File: src/rtl/rgmii_rx_ctrl.sv
// -----------------------------------------------------------------------------
// rgmii_rx_ctrl
//   Receive-side controller behind the RGMII input DDR stage. It rebuilds
//   bytes from rising/falling nibble pairs, strips preamble and SFD, and emits
//   each frame as a byte stream with no backpressure and with last/error
//   marking. It also captures in-band link status from inter-frame idle bytes
//   and keeps saturating frame and error counters.
//
// Ports
//   phy_clk        in   RGMII rx clock, shared with the IDDR stage
//   phy_rst_n      in   asynchronous active-low reset
//   rxd_q1/_q2     in   rising-edge (low) / falling-edge (high) data nibbles
//   rxctl_q1/_q2   in   RX_DV / RX_DV^RX_ER
//   m_axis_*       out  frame byte stream: tdata, tvalid, tlast, tuser (bad frame)
//   link_*         out  in-band link status: up, speed (00/01/10), duplex
//   frame_cnt      out  frames ended with tlast (saturating)
//   err_cnt        out  bad frames plus preamble/SFD/zero-length aborts (saturating)
// -----------------------------------------------------------------------------
module rgmii_rx_ctrl #(
  parameter int MIN_PREAMBLE = 1,
  parameter int MAX_FRAME    = 1522,
  parameter int CNT_WIDTH    = 16
) (
  input  logic                 phy_clk,
  input  logic                 phy_rst_n,
  input  logic [3:0]           rxd_q1,
  input  logic [3:0]           rxd_q2,
  input  logic                 rxctl_q1,
  input  logic                 rxctl_q2,
  output logic [7:0]           m_axis_tdata,
  output logic                 m_axis_tvalid,
  output logic                 m_axis_tlast,
  output logic                 m_axis_tuser,
  output logic                 link_up,
  output logic [1:0]           link_speed,
  output logic                 link_duplex,
  output logic [CNT_WIDTH-1:0] frame_cnt,
  output logic [CNT_WIDTH-1:0] err_cnt
);

  localparam int PRE_W = (MIN_PREAMBLE < 1) ? 1 : $clog2(MIN_PREAMBLE + 1);
  localparam int LEN_W = $clog2(MAX_FRAME + 1);

  typedef enum logic [1:0] {ST_IDLE, ST_PREAMBLE, ST_DATA, ST_DROP} state_t;

  state_t             r_state, w_state_nxt;

  // S1 capture of the DDR pair
  logic [7:0]         r_s1_byte;
  logic               r_s1_dv, r_s1_er;

  // One-byte hold register: a byte is only emitted once we know whether it is last
  logic [7:0]         r_hold,    w_hold_nxt;
  logic               r_held,    w_held_nxt;
  logic               r_bad,     w_bad_nxt;
  logic [LEN_W-1:0]   r_len,     w_len_nxt;
  logic [PRE_W-1:0]   r_pre_cnt, w_pre_nxt;

  logic               w_beat, w_last, w_user, w_err_inc;

  logic [7:0]         r_tdata;
  logic               r_tvalid, r_tlast, r_tuser;
  logic               r_link_up, r_link_duplex;
  logic [1:0]         r_link_speed;
  logic [CNT_WIDTH-1:0] r_frame_cnt, r_err_cnt;

  logic               w_is_pre, w_is_sfd, w_pre_ok, w_len_full;

  assign w_is_pre   = (r_s1_byte == 8'h55);
  assign w_is_sfd   = (r_s1_byte == 8'hD5);
  assign w_pre_ok   = (r_pre_cnt >= PRE_W'(MIN_PREAMBLE));
  assign w_len_full = (r_len == LEN_W'(MAX_FRAME));

  // State register
  // NOTE: sequential state uses non-blocking (<=) so every flop samples pre-edge values.
  always_ff @(posedge phy_clk or negedge phy_rst_n) begin
    if (!phy_rst_n) r_state <= ST_IDLE;
    else            r_state <= w_state_nxt;
  end

  // Next-state logic
  // NOTE: every combinational output gets a default first, so no path infers a latch.
  always_comb begin
    w_state_nxt = r_state;
    unique case (r_state)
      ST_IDLE:     if (r_s1_dv) w_state_nxt = w_is_pre ? ST_PREAMBLE : ST_DROP;
      ST_PREAMBLE: begin
        if (!r_s1_dv)                  w_state_nxt = ST_IDLE;
        else if (w_is_pre)             w_state_nxt = ST_PREAMBLE;
        else if (w_is_sfd && w_pre_ok) w_state_nxt = ST_DATA;
        else                           w_state_nxt = ST_DROP;
      end
      ST_DATA: begin
        if (!r_s1_dv)        w_state_nxt = ST_IDLE;
        else if (w_len_full) w_state_nxt = ST_DROP;  // byte MAX_FRAME+1 truncates
      end
      ST_DROP:     if (!r_s1_dv) w_state_nxt = ST_IDLE;
      default:     w_state_nxt = ST_IDLE;
    endcase
  end

  // Output / datapath-control logic
  always_comb begin
    w_beat     = 1'b0;
    w_last     = 1'b0;
    w_user     = 1'b0;
    w_err_inc  = 1'b0;
    w_hold_nxt = r_hold;
    w_held_nxt = r_held;
    w_bad_nxt  = r_bad;
    w_len_nxt  = r_len;
    w_pre_nxt  = r_pre_cnt;
    unique case (r_state)
      ST_IDLE: begin
        w_held_nxt = 1'b0;
        w_bad_nxt  = 1'b0;
        w_len_nxt  = '0;
        if (r_s1_dv) begin
          if (w_is_pre) w_pre_nxt = PRE_W'(1);
          else          w_err_inc = 1'b1;
        end
      end
      ST_PREAMBLE: begin
        if (!r_s1_dv)                     w_err_inc = 1'b1;
        else if (w_is_pre) begin
          if (!w_pre_ok)                  w_pre_nxt = r_pre_cnt + 1'b1;
        end
        else if (!(w_is_sfd && w_pre_ok)) w_err_inc = 1'b1;
      end
      ST_DATA: begin
        if (!r_s1_dv) begin
          // End of frame: flush the held byte as last, or flag an empty frame
          w_held_nxt = 1'b0;
          if (r_held) begin
            w_beat    = 1'b1;
            w_last    = 1'b1;
            w_user    = r_bad;
            w_err_inc = r_bad;
          end else begin
            w_err_inc = 1'b1;
          end
        end else if (w_len_full) begin
          // Overlength: drop the new byte, close the frame as bad
          w_held_nxt = 1'b0;
          w_beat     = 1'b1;
          w_last     = 1'b1;
          w_user     = 1'b1;
          w_err_inc  = 1'b1;
        end else begin
          w_beat     = r_held;
          w_hold_nxt = r_s1_byte;
          w_held_nxt = 1'b1;
          w_bad_nxt  = r_bad | r_s1_er;
          w_len_nxt  = r_len + 1'b1;
        end
      end
      ST_DROP: ;
      default: ;
    endcase
  end

  // Datapath, stream, status and counter registers
  // NOTE: no memories here; every flop, hold register included, takes the async reset.
  always_ff @(posedge phy_clk or negedge phy_rst_n) begin
    if (!phy_rst_n) begin
      r_s1_byte     <= '0;
      r_s1_dv       <= 1'b0;
      r_s1_er       <= 1'b0;
      r_hold        <= '0;
      r_held        <= 1'b0;
      r_bad         <= 1'b0;
      r_len         <= '0;
      r_pre_cnt     <= '0;
      r_tdata       <= '0;
      r_tvalid      <= 1'b0;
      r_tlast       <= 1'b0;
      r_tuser       <= 1'b0;
      r_link_up     <= 1'b0;
      r_link_speed  <= '0;
      r_link_duplex <= 1'b0;
      r_frame_cnt   <= '0;
      r_err_cnt     <= '0;
    end else begin
      r_s1_byte <= {rxd_q2, rxd_q1};
      r_s1_dv   <= rxctl_q1;
      r_s1_er   <= rxctl_q1 ^ rxctl_q2;
      r_hold    <= w_hold_nxt;
      r_held    <= w_held_nxt;
      r_bad     <= w_bad_nxt;
      r_len     <= w_len_nxt;
      r_pre_cnt <= w_pre_nxt;
      r_tvalid  <= w_beat;
      r_tlast   <= w_last;
      r_tuser   <= w_user;
      r_tdata   <= w_beat ? r_hold : 8'h00;
      // Inter-frame idle bytes carry link status
      if (!r_s1_dv && !r_s1_er) begin
        r_link_up     <= r_s1_byte[0];
        r_link_speed  <= r_s1_byte[2:1];
        r_link_duplex <= r_s1_byte[3];
      end
      if (w_last && !(&r_frame_cnt))  r_frame_cnt <= r_frame_cnt + 1'b1;
      if (w_err_inc && !(&r_err_cnt)) r_err_cnt   <= r_err_cnt + 1'b1;
    end
  end

  assign m_axis_tdata  = r_tdata;
  assign m_axis_tvalid = r_tvalid;
  assign m_axis_tlast  = r_tlast;
  assign m_axis_tuser  = r_tuser;
  assign link_up       = r_link_up;
  assign link_speed    = r_link_speed;
  assign link_duplex   = r_link_duplex;
  assign frame_cnt     = r_frame_cnt;
  assign err_cnt       = r_err_cnt;

endmodule

File: config.mk
export PLATFORM = asap7
export DESIGN_NAME = rgmii_rx_ctrl
export DESIGN_NICKNAME = d
export VERILOG_FILES = /design/src/rtl/rgmii_rx_ctrl.sv
export SDC_FILE = /design/constraint.sdc
export NUM_CORES = 1
export LEC_CHECK = 0
export ABC_AREA = 1
export BUFFER_PORTS_ARGS = -buffer_cell BUFx2_ASAP7_75t_R
export CAP_MARGIN = 20
export CELL_PAD_IN_SITES_DETAIL_PLACEMENT = 0
export CELL_PAD_IN_SITES_GLOBAL_PLACEMENT = 1
export CORE_MARGIN = 2
export CORE_UTILIZATION = 43
export CORNER = TC
export DETAILED_ROUTE_END_ITERATION = 16
export GPL_TIMING_DRIVEN = 0
export PLACE_DENSITY = 0.8
export SYNTH_ARGS = -nofsm -noshare
export SYNTH_HDL_FRONTEND = slang
export SYNTH_SLANG_ARGS = --single-unit
File: constraint.sdc
# times in ps, capacitances in fF
create_clock -name phy_clk -period 277 [get_ports phy_clk]
set_input_delay 13.85 -clock phy_clk [delete_from_list [all_inputs] [get_ports phy_clk]]
set_output_delay 13.85 -clock phy_clk [all_outputs]
set_load 5 [all_outputs]
==> After elaboration in Yosys (flattened, before gate mapping) <==
Cells that the tools add are included.
{ "op_classes": {"n_reduce_logical": 17, "n_addsub": 4, "n_lt_le_gt_ge": 1, "n_eq_ne": 15, "n_mux": 43, "n_bitwise": 3} }
{ "op_table": {"columns": ["operator", "n"], "rows": [
  ["$add 16x1->16 const B", 2],
  ["$reduce_and 16->1", 2],
  ["$mux 1", 27],
  ["$mux 11", 2],
  ["$pmux 11 s2", 1],
  ["$ne 2x2->1 const B", 8],
  ["$mux 2", 7],
  ["$add 11x1->11 const B", 1],
  ["$eq 11x11->1 const B", 1],
  ["$reduce_and 3->1", 3],
  ["$eq 8x7->1 const B", 1],
  ["$eq 8x8->1 const B", 1],
  ["$mux 8", 1],
  ["$pmux 2 s4", 1],
  ["$pmux 1 s2", 3],
  ["$reduce_and 6->1", 1],
  ["$eq 2x2->1 const B", 2],
  ["$logic_and 1x1->1", 4],
  ["$logic_not 1->1", 4],
  ["$reduce_bool 2->1", 2],
  ["$ne 3x3->1 const B", 1],
  ["$pmux 1 s3", 1],
  ["$eq 2x1->1 const B", 1],
  ["$logic_not 2->1", 1],
  ["other kinds (5)", 5]
]} }
{ "totals": {"in_bits": 12, "word_cells": 101, "regBits": 81, "out_inout_bits": 47} }

==> Logic depth before layout (Yosys ltp) <==
Gate-level depths: netlist of the first run.
{ "depth": {"word_depth": 7, "mapped_depth": 11, "depth_no_buf": 10} }

==> Worst setup path before layout of the first run <==
OpenSTA, ideal clock, no wires.
{ "synth_timing": {"kind": "reg2reg", "startpoint": "reg r_frame_cnt[5], in the netlist frame_cnt[5]", "endpoint": "reg r_frame_cnt[1], in the netlist frame_cnt[1]", "path_stages_with_launch": 10, "n_path_buf": 1, "required_ps": 258.1, "period_less_slack_ps": 309.8, "arrival_time_ps": 290.9, "path_slack_ps": -32.8, "setup_ps": 18.9, "path_cell_list": "DFFASRHQNx1 -> INVx1 -> NAND2x2 -> NOR3x2 -> NAND3x2 -> NOR2x2 -> NAND2x1 -> BUFx6f -> NAND2x1 -> XOR2x2"} }
{ "synth_between": {"elab_chain_len": 3} }
{ "synth_rtl": {"columns": ["element", "line_no", "rtl"], "rows": [
  ["start, declared", "65", "logic [CNT_WIDTH-1:0] r_frame_cnt, r_err_cnt;"],
  ["start signal, assigned", "202", "if (w_last && !(&r_frame_cnt)) r_frame_cnt <= r_frame_cnt + 1'b1;"],
  ["$reduce_and 16->1", "202", null],
  ["$logic_not 1->1", "202", null],
  ["$logic_and 1x1->1", "202", null]
]} }
Every way passes these cells.
A chain may end at the register's enable or synchronous reset.

==> Worst setup path after layout of the first run <==
{ "layout_timing": {"startpoint": "reg r_len[2]", "endpoint": "reg r_frame_cnt[14], in the netlist frame_cnt[14]"} }
{ "layout_between": {"elab_chain_len": 5} }
{ "layout_rtl": {"columns": ["element", "line_no", "rtl"], "rows": [
  ["start, declared", "56", "logic [LEN_W-1:0] r_len, w_len_nxt;"],
  ["start signal, assigned", "190", "r_len <= w_len_nxt;"],
  ["$eq 11x11->1", "72", "assign w_len_full = (r_len == LEN_W'(MAX_FRAME));"],
  ["$mux 1", "142", "end else if (w_len_full) begin"],
  ["$mux 1", "131", "if (!r_s1_dv) begin"],
  ["$mux 1", "113", "unique case (r_state)"],
  ["$logic_and 1x1->1", "202", null]
]} }
Every way passes these cells.

==> results.md, run 1 <==
- DRC: 0
- Site Rows: 44
- CP max FO: 8
- Power per cell area: 14220 mW/mm²
- CTS Buf Count: 9
- Placed Instance Area: 76.50 µm²
- Violated checks: negative setup slack
- FMAX: 3297 MHz
- Share of cells above drive strength 1: 0.4081
- Ys Warns: 1
- Sw Pwr: 0.5339 mW
- Die Area: 264.9 µm²
- Filler Cells Inserted: 734
- Via density: 5.661
- Post-DP HPWL: 852.2 µm
- Worst hold path class: in -> async
- Layout Nets: 699
- Worst Slack Setup Final: -26.33 ps
- Fin util: 0.6161
- Area of the core: 145.0 µm²
- Port bufs: 58
- Status: finished, violations left
- Top Ports: 59
- Fin crit period: 303.3 ps
- RSZ-0062 raised after global routing: true
- Die X: 16.28 µm
- Critical path type: reg -> reg
- WL final: 1.242 mm
- Clock Power Share: 0.167
- First-iteration detailed-routing DRC count: 53
- Vias in the first global route: 4293
- Final instance area: 89.32 µm²
- Worst vdd ir: 3.687 mV
- Top-area cell type share of the netlist area: 0.4739
- Post-Syn Instances: 435
- Setup TNS: -643.2 ps
- CTS sink cnt: 81
- Reg power frac: 0.304
- CTS H-tree lvls: 3
- Sequential area share after synthesis: 0.4739
- CP arrival: 348 ps
- Clk root buf: BUFx4
- GRT overflow: 0
- Initial Utilization: 0.4469
- Worst-path clk slew: 24 ps
- Final Max Tran Viols: 0
- CTS tree: done
- Synth area leaders: DFFASRHQNx1 (47%), NAND2x1 (6.5%), NOR2x1 (6.2%)
- Logic pwr share: 0.529
- Worst slew pin tran: 176.4 ps
- Gpl congestion: 0.5494
- Vias: 4410
- Cell taking the most area after synthesis: DFFASRHQNx1
- Crit. End Element: flop
- Switch share: 0.4205
- Mapped cell area: 64.79 µm²
- P&R area growth vs syn: 37.85%
- Max Cap Viol: 0
- Final Skew: 4.271 ps
- First-pass GRT wire length: 2.062 mm
- Yosys reg bits: 81
- Data required, critical path: 322 ps
- CP Launch Type: flop
- Drt pass-1 iters: 4
- Skew-Pair Late Insertion Delay: 65 ps
- Routed WL per cell: 1.594 µm
- Die extent in y: 16.28 µm
- # diodes: 0
- GRT Util Overall: 0.05907
- Largest net degree at the start of global routing: 44
- Count of different cell masters after synthesis: 32
- Final Hold Viols: 0
- Mean Syn Cell Area: 0.1490 µm²
- WHS: 10.69 ps
- Int Power: 0.7357 mW
- Final setup viols: 47
- Worst slew margin: 0.4487
- Crit share post-route: 1.095
- ANT nets after route: 0
- Dpl ws: -51.21 ps
- Max clock buf depth: 2
- Pleak: 70.72 nW
## registers in the layout, summed over array words and instances, names as in the netlist, 2 cells and up
signal,cells
m_axis_tdata,8
r_s1_byte,8
link_speed,2
r_hold,8
r_len,11
r_state,2
err_cnt,16
frame_cnt,16
## cell usage in the layout (no fill, tap or decap), types with 3 or more instances in the layout
cell         instances
XOR2x2              19
TIEHIx1             81
AND2x2               6
XOR2x1               6
AO21x1              28
NAND3x1             10
INVx2               13
OR3x1                9
BUFx4               10
NOR3x2               4
INVx1               73
NAND2x2             25
NOR2x2              18
NOR3x1               7
INVx4                3
NAND2x1             25
DFFASRHQNx1         81
BUFx3               43
BUFx6f              18
NOR2x1              36
INVx3                3
NAND3x2              3
OA21x2               3
AOI21x1              9
AND3x1              14
OAI21x1             27
BUFx12f              6
BUFx2              101
## power by group through the flow
stage	sequential [mW]	combinational, mW	clock (mW)
2_1_floorplan	0.390	0.408	0
3_3_place_gp	0.394	0.481	0
3_5_place_dp	0.395	0.485	0
4_1_cts	0.382	0.638	0.217
5_1_grt	0.390	0.701	0.227
6_report	0.386	0.672	0.212
## cell families (layout without fill, tap and decap cells)
| group | count (synthesis) | in the layout | share of synthesized area |
|---|---|---|---|
| other | 1 | 81 | 0.0006751 |
| buffers and inverters | 98 | 274 | 0.08393 |
| AOI/OAI and AO/OA | 69 | 69 | 0.1123 |
| and+or+nand+nor | 160 | 160 | 0.2635 |
| DFF | 81 | 81 | 0.4739 |
| xor gates and xnor gates | 26 | 26 | 0.06571 |
## routing by layer
metal / GRT usage / wire length [µm] / vias up
M7: 0 / 0 / -
M5: 0.01716 / 30 / 0
M1: - / - / 1735
M6: 0 / 0 / 0
M4: 0.02286 / 96 / 39
M3: 0.1234 / 643 / 159
M2: 0.1228 / 472 / 2477
## area by class of cell
cell class	count	area [µm²]	area share
tap	88	2.566	0.02873
tie	81	3.543	0.03967
clock buffer	11	1.298	0.01453
multi-input combinational	255	30.79	0.3448
buffer	10	1.691	0.01894
inverter	88	4.112	0.04603
clock inverter	4	0.3208	0.003591
timing repair buffer	161	14.29	0.1600
sequential	81	30.71	0.3438
## critical path, stage by stage, from the launching register on
cell and delay, ps:
DFFASRHQNx1 70, NAND2x1 18, NOR2x1 15, NAND2x1 11, OAI21x1 23, BUFx3 25
OAI21x1 12, BUFx6f 24, BUFx12f 23, BUFx12f 21, AO21x1 23, OAI22x1 14
## through the flow
step                      cells  power, mW
after floorplan             515     0.7978
after CTS                   763      1.237
after global routing        779      1.319
after global placement      661     0.8752
final                       779      1.270
after detailed placement    662     0.8806
## cell usage after synthesis (all sizes together)
| cell | number |
|---|---|
| AND2 | 7 |
| AND3 | 14 |
| AND5 | 1 |
| AO21 | 28 |
| AOI21 | 9 |
| AOI211 | 1 |
| BUF | 10 |
| DFFASRHQN | 81 |
| INV | 88 |
| NAND2 | 50 |
| NAND3 | 13 |
| NOR2 | 54 |
| NOR3 | 11 |
| OA21 | 3 |
| OAI21 | 27 |
| OAI22 | 1 |
| OR2 | 1 |
| OR3 | 9 |
| TIEHI | 1 |
| XNOR2 | 1 |
| XOR2 | 25 |
## what timing repair did
item / 4_1_cts / 5_1_grt
setup buffers: 39 / 14
endpoints found under the hold margin: 48 / 0
gates cloned: 4 / 2
resized for setup: 33 / 21
endpoints found under the setup margin: 54 / 53
pin swaps: 26 / 20
hold buffers: 43 / 0
## final timing paths
kind                            endpoint  cells after the start         from  slack (ps)
max in group asynchronous        link_up                      5    phy_rst_n         189
min                         frame_cnt[5]                      5    phy_rst_n          11
max                        frame_cnt[14]                     11     r_len[2]         -26
max reg2reg                frame_cnt[14]                     11     r_len[2]         -26
min reg2reg                  err_cnt[15]                      1  err_cnt[15]          55
min in group phy_clk        r_s1_byte[1]                      5    rxd_q1[1]          16
No activity file was read; power rests on OpenSTA's default activity.
==> inputs of run 2 (changes only) <==
SKIP_LAST_GASP = 1   (was not set)
==> results.md, run 2 (synthesized netlist as in run 1, its figures left out) <==
- Status: finished, violations left
- Violated checks: negative setup slack
- Port bufs: 58 (unchanged)
- Top Ports: 59 (unchanged)
- Crit path buf inv count: 4 (unchanged)
- Crit share post-route: 1.095 (about the same)
- Worst path cell trace: NAND2x1 -> NOR2x1 -> NAND2x1 -> OAI21x1 -> BUFx3 -> OAI21x1 -> BUFx6f -> BUFx12f -> BUFx12f -> AO21x1 -> OAI22x1
- CTS tree: done
- Drt pass-1 iters: 3 (-1)
- Worst-path clk slew: 24 ps (about the same)
- First-pass GRT wire length: 2.064 mm (about the same)
- Via density: 5.662 (about the same)
- Die extent in y: 16.28 µm (unchanged)
- Filler Cells Inserted: 732 (-0.27%)
- Layout Nets: 699 (unchanged)
- Gpl congestion: 0.5494 (unchanged)
- Share of cells above drive strength 1: 0.4052 (-0.002894)
- Fin util: 0.6147 (-0.001307)
- CP Launch Type: flop
- Skew-Pair Late Insertion Delay: 65 ps (about the same)
- GRT overflow: 0 (unchanged)
- Final Max Tran Viols: 0 (unchanged)
- Multi-input gate area: 30.60 µm² (-0.62%)
- Worst slew pin tran: 179.4 ps (+2.993 ps)
- Largest net degree at the start of global routing: 44 (unchanged)
- Register area: 30.71 µm² (unchanged)
- Area of the core: 145.0 µm² (unchanged)
- Commonest non-fill, non-tap cells in the layout: BUFx2 (101), DFFASRHQNx1 (81), TIEHIx1 (81), INVx1 (73), BUFx3 (43)
- Worst vdd ir: 3.687 mV (about the same)
- DRC: 0 (unchanged)
- Max Cap Viol: 0 (unchanged)
- Worst slew margin: 0.4393 (-0.009353)
- Die Area: 264.9 µm² (unchanged)
- CP max FO: 8 (unchanged)
- CP arrival: 348 ps (about the same)
- Post-DP HPWL: 852.2 µm (unchanged)
- Largest delay contributor family on the critical path: buffers and inverters
- P&R area growth vs syn: 37.56%
- Routed WL per cell: 1.592 µm (-0.16%)
- Worst hold path class: in -> async
- Fin cells: 779 (unchanged)
- Max clock buf depth: 2 (unchanged)
- # diodes: 0 (unchanged)
- Vias: 4411 (+0.023%)
- Crit-path max cell delay: 70 ps (about the same)
- CTS Buf Count: 9 (unchanged)
- Most common cell after layout, fill and taps aside: BUFx2
- Critical path type: reg -> reg
- Cells after DPL: 662 (unchanged)
- Die X: 16.28 µm (unchanged)
- Final setup viols: 47 (unchanged)
- Initial Utilization: 0.4469 (unchanged)
- First-iteration detailed-routing DRC count: 67 (+26%)
- Site Rows: 44 (unchanged)
- Final Hold Viols: 0 (unchanged)
- CTS sink cnt: 81 (unchanged)
- Pleak: 70.65 nW (about the same)
- Clk root buf: BUFx4
- GRT Util Overall: 0.05909 (about the same)
- Power per cell area: 14220 mW/mm² (about the same)
- WL final: 1.240 mm (-0.16%)
- RSZ-0062 raised after global routing: true
- Vias in the first global route: 4294 (+0.023%)
- FMAX: 3296 MHz (about the same)
- Data required, critical path: 322 ps (about the same)
- Crit. End Element: flop
- Worst Slack Setup Final: -26.36 ps (-0.02410 ps)
- CTS H-tree lvls: 3 (unchanged)
- Final Skew: 4.325 ps (+0.05383 ps)
- Fin crit period: 303.4 ps (+0.02410 ps)
- ANT nets after route: 0 (unchanged)
- Slowest stage cell, crit path: DFFASRHQNx1
- Final Total Pwr: 1.267 mW (-0.20%)
==> run 2: changes by cell type in the layout (fill, tap and decap cells not counted) <==
cell,previous run,this run
NOR3x2,4,3
NOR2x1,36,37
NOR2x2,18,17
NOR3x1,7,8
==> run 2: timing repair <==
item                                    4_1_cts  5_1_grt
hold buffers                                 43        0
endpoints found under the setup margin       54       53
cloned                                        4        2
pin swaps                                    24       20
hold endpoints to repair                     48        0
resized for setup                            32       20
setup buffers                                39       14
==> run 2: where the power goes <==
part	total, mW	internal [mW]	switching [mW]
Combinational	0.670	0.314	0.356
Clock	0.212	0.0919	0.120
Sequential	0.386	0.329	0.0563
==> run 2: final cells by class <==
type | instances | share of cell area
multi-input cells | 255 | 0.3434
tie cells | 81 | 0.03975
clock buffers | 11 | 0.01456
plain buffers | 10 | 0.01898
clock inverters | 4 | 0.003599
flip-flops and latches | 81 | 0.3445
well taps | 88 | 0.02879
repair buffers | 161 | 0.1603
inverters | 88 | 0.04613
==> run 2: worst paths after layout <==
check	start	to	slack, ps	cells past startpoint
setup / recovery	r_len[2]	frame_cnt[14]	-26	11
hold / removal	phy_rst_n	frame_cnt[5]	9	5
setup reg to reg	r_len[2]	frame_cnt[14]	-26	11
hold reg to reg	err_cnt[15]	err_cnt[15]	55	1
max in group asynchronous	phy_rst_n	link_up	188	5
min in group phy_clk	rxd_q1[1]	r_s1_byte[1]	15	5
==> run 2: stage by stage <==
step	TNS, ps	setup slack [ps]	hold slack (ps)	area, µm²
floorplan	-602.5	-26.20	-7.313	69.26
detailed placement	-1730	-51.21	19.43	76.50
global placement	-1672	-52.10	19.26	76.05
global route	-1194	-35.94	6.933	89.13
finish	-646.3	-26.36	9.395	89.13
CTS	-696.5	-27.08	8.956	86.91
==> run 2: layer usage <==
metal / up-vias / global-route usage / wire length, µm
M4: 39 / 0.02286 / 97
M1: 1736 / - / -
M6: 0 / 0 / 0
M2: 2472 / 0.1230 / 472
M5: 0 / 0.01716 / 30
M7: - / 0 / 0
M3: 164 / 0.1234 / 640
==> run 2: worst reg2reg max path, stage delays in order (launching register included) <==
cell and delay, ps:
DFFASRHQNx1 70, NAND2x1 18, NOR2x1 15, NAND2x1 11, OAI21x1 23, BUFx3 26
OAI21x1 12, BUFx6f 24, BUFx12f 24, BUFx12f 25, AO21x1 23, OAI22x1 14
==> inputs of run 3 (changes only) <==
CORE_ASPECT_RATIO = 2   (was not set)
==> results.md, run 3 (synthesized netlist as in run 1, its figures left out) <==
- Gpl congestion: 0.5112 (-7.0%)
- Worst hold path class: in -> reg
- Clk root buf: BUFx4
- CP arrival: 343 ps (-5 ps)
- Crit share post-route: 1.071 (-0.02421)
- CP max FO: 4 (-4)
- Port bufs: 58 (unchanged)
- Max Cap Viol: 0 (unchanged)
- Site Rows: 63 (+43%)
- WL final: 1.331 mm (+7.3%)
- Worst-path clk slew: 24 ps (about the same)
- Die X: 12.68 µm (-22%)
- Drt pass-1 iters: 3 (unchanged)
- CTS H-tree lvls: 3 (unchanged)
- First-iteration detailed-routing DRC count: 74 (+10%)
- Crit. End Element: flop
- WHS: 4.672 ps (-4.723 ps)
- Worst Slack Setup Final: -19.65 ps (+6.705 ps)
- Status: finished, violations left
- P&R area growth vs syn: 39.47%
- Largest net degree at the start of global routing: 47 (+6.8%)
- Die extent in y: 21.36 µm (+31%)
- Worst vdd ir: 4.859 mV (+32%)
- Final Hold Viols: 0 (unchanged)
- Routed WL per cell: 1.621 µm (+1.8%)
- Most common cell after layout, fill and taps aside: BUFx2
- Share of cells above drive strength 1: 0.4058 (+0.0005456)
- CTS Buf Count: 9 (unchanged)
- CP Launch Type: flop
- Worst slew pin tran: 161.8 ps (-17.62 ps)
- Vias: 4498 (+2.0%)
- Initial Utilization: 0.4436 (-0.003256)
- Fin util: 0.6187 (+0.004005)
- Top Ports: 59 (unchanged)
- Max clock buf depth: 2 (unchanged)
- Worst slew margin: 0.4944 (+0.05505)
- GRT Util Overall: 0.06173 (+0.002640)
- # diodes: 0 (unchanged)
- Setup TNS: -331.6 ps (+314.7 ps)
- ANT nets after route: 0 (unchanged)
- Power per cell area: 13720 mW/mm² (-3.5%)
- Final Max Tran Viols: 0 (unchanged)
- Vias in the first global route: 4414 (+2.8%)
- Final setup viols: 41 (-13%)
- GRT overflow: 0 (unchanged)
- FMAX: 3371 MHz (+2.3%)
- First-pass GRT wire length: 2.188 mm (+6.0%)
- Pleak: 71.32 nW (+0.94%)
- Fin crit period: 296.7 ps (-6.705 ps)
- DRC: 0 (unchanged)
- Final Skew: 4.145 ps (-0.1804 ps)
- RSZ-0062 raised after global routing: true
- Data required, critical path: 324 ps (+2 ps)
- Layout Nets: 704 (+0.72%)
- Filler Cells Inserted: 795 (+8.6%)
- Skew-Pair Late Insertion Delay: 64 ps (about the same)
- Post-DP HPWL: 962 µm (+13%)
- Via density: 5.479 (-3.2%)
- Critical path type: reg -> reg
- Die Area: 270.8 µm² (+2.2%)
- CTS sink cnt: 81 (unchanged)
- CTS tree: done
- Commonest non-fill, non-tap cells in the layout: BUFx2 (101), DFFASRHQNx1 (81), TIEHIx1 (81), INVx1 (73), BUFx3 (53)
- Violated checks: negative setup slack
- Area of the core: 146.0 µm² (+0.73%)
[run 3: worst paths after layout]
kind | startpoint | endpoint | slack (ps) | depth (start not counted)
max reg2reg | r_len[3] | frame_cnt[6] | -20 | 10
min in group asynchronous | phy_rst_n | m_axis_tdata[1] | 12 | 5
max | r_len[3] | frame_cnt[6] | -20 | 10
min | rxctl_q2 | r_s1_er | 5 | 4
min reg2reg | err_cnt[15] | err_cnt[15] | 55 | 1
max in group asynchronous | phy_rst_n | r_len[1] | 192 | 5
[run 3: power breakdown]
group          switching (mW)  internal (mW)  total, mW
Combinational           0.355          0.295      0.650
Clock                   0.115         0.0923      0.207
Sequential             0.0535          0.329      0.383
Total                   0.523          0.716       1.24
[run 3: through the flow]
step / instance area, µm² / total power, mW / setup WS [ps] / instances
after global placement: 77.16 / 0.8806 / -54.16 / 699
after CTS: 88.60 / 1.233 / -25.60 / 809
final: 90.37 / 1.240 / -19.65 / 821
after global routing: 90.37 / 1.284 / -29.73 / 821
after floorplan: 69.26 / 0.7978 / -26.20 / 515
after detailed placement: 77.61 / 0.8871 / -54.46 / 700
[run 3: worst max-delay path, stage by stage, from the launching register on]
cell and delay [ps]:
DFFASRHQNx1 66, NAND2x1 17, NOR2x1 14, NAND2x1 11, OAI21x1 25, BUFx6f 24
OAI21x1 26, BUFx6f 32, NOR3x1 18, NAND2x2 11, XOR2x2 33
[run 3: repair_timing]
| item | CTS | global route |
|---|---|---|
| endpoints found under the setup margin | 55 | 58 |
| endpoints found under the hold margin | 45 | 0 |
| hold buffers | 42 | 0 |
| setup buffers | 49 | 12 |
| gates resized for setup | 29 | 12 |
| cloned | 4 | 0 |
| pin swaps | 29 | 18 |
[run 3: metal layers]
metal	GRT usage	wire [µm]	up-vias
M1	-	-	1744
M2	0.1098	425	2544
M6	0	0	0
M5	0.01643	35	0
M7	0	0	-
M3	0.1528	805	169
M4	0.01493	64	41
[run 3: layout make-up]
| class | instances | area, µm² | area share |
|---|---|---|---|
| flip-flops and latches | 81 | 30.71 | 0.3398 |
| plain buffers | 10 | 1.691 | 0.01872 |
| repair buffers | 166 | 14.46 | 0.1601 |
| clock buffers | 12 | 1.371 | 0.01517 |
| tie cells | 81 | 3.543 | 0.03921 |
| clock inverters | 2 | 0.1604 | 0.001775 |
| multi-input cells | 255 | 30.63 | 0.3390 |
| inverters | 88 | 4.126 | 0.04566 |
| well taps | 126 | 3.674 | 0.04066 |
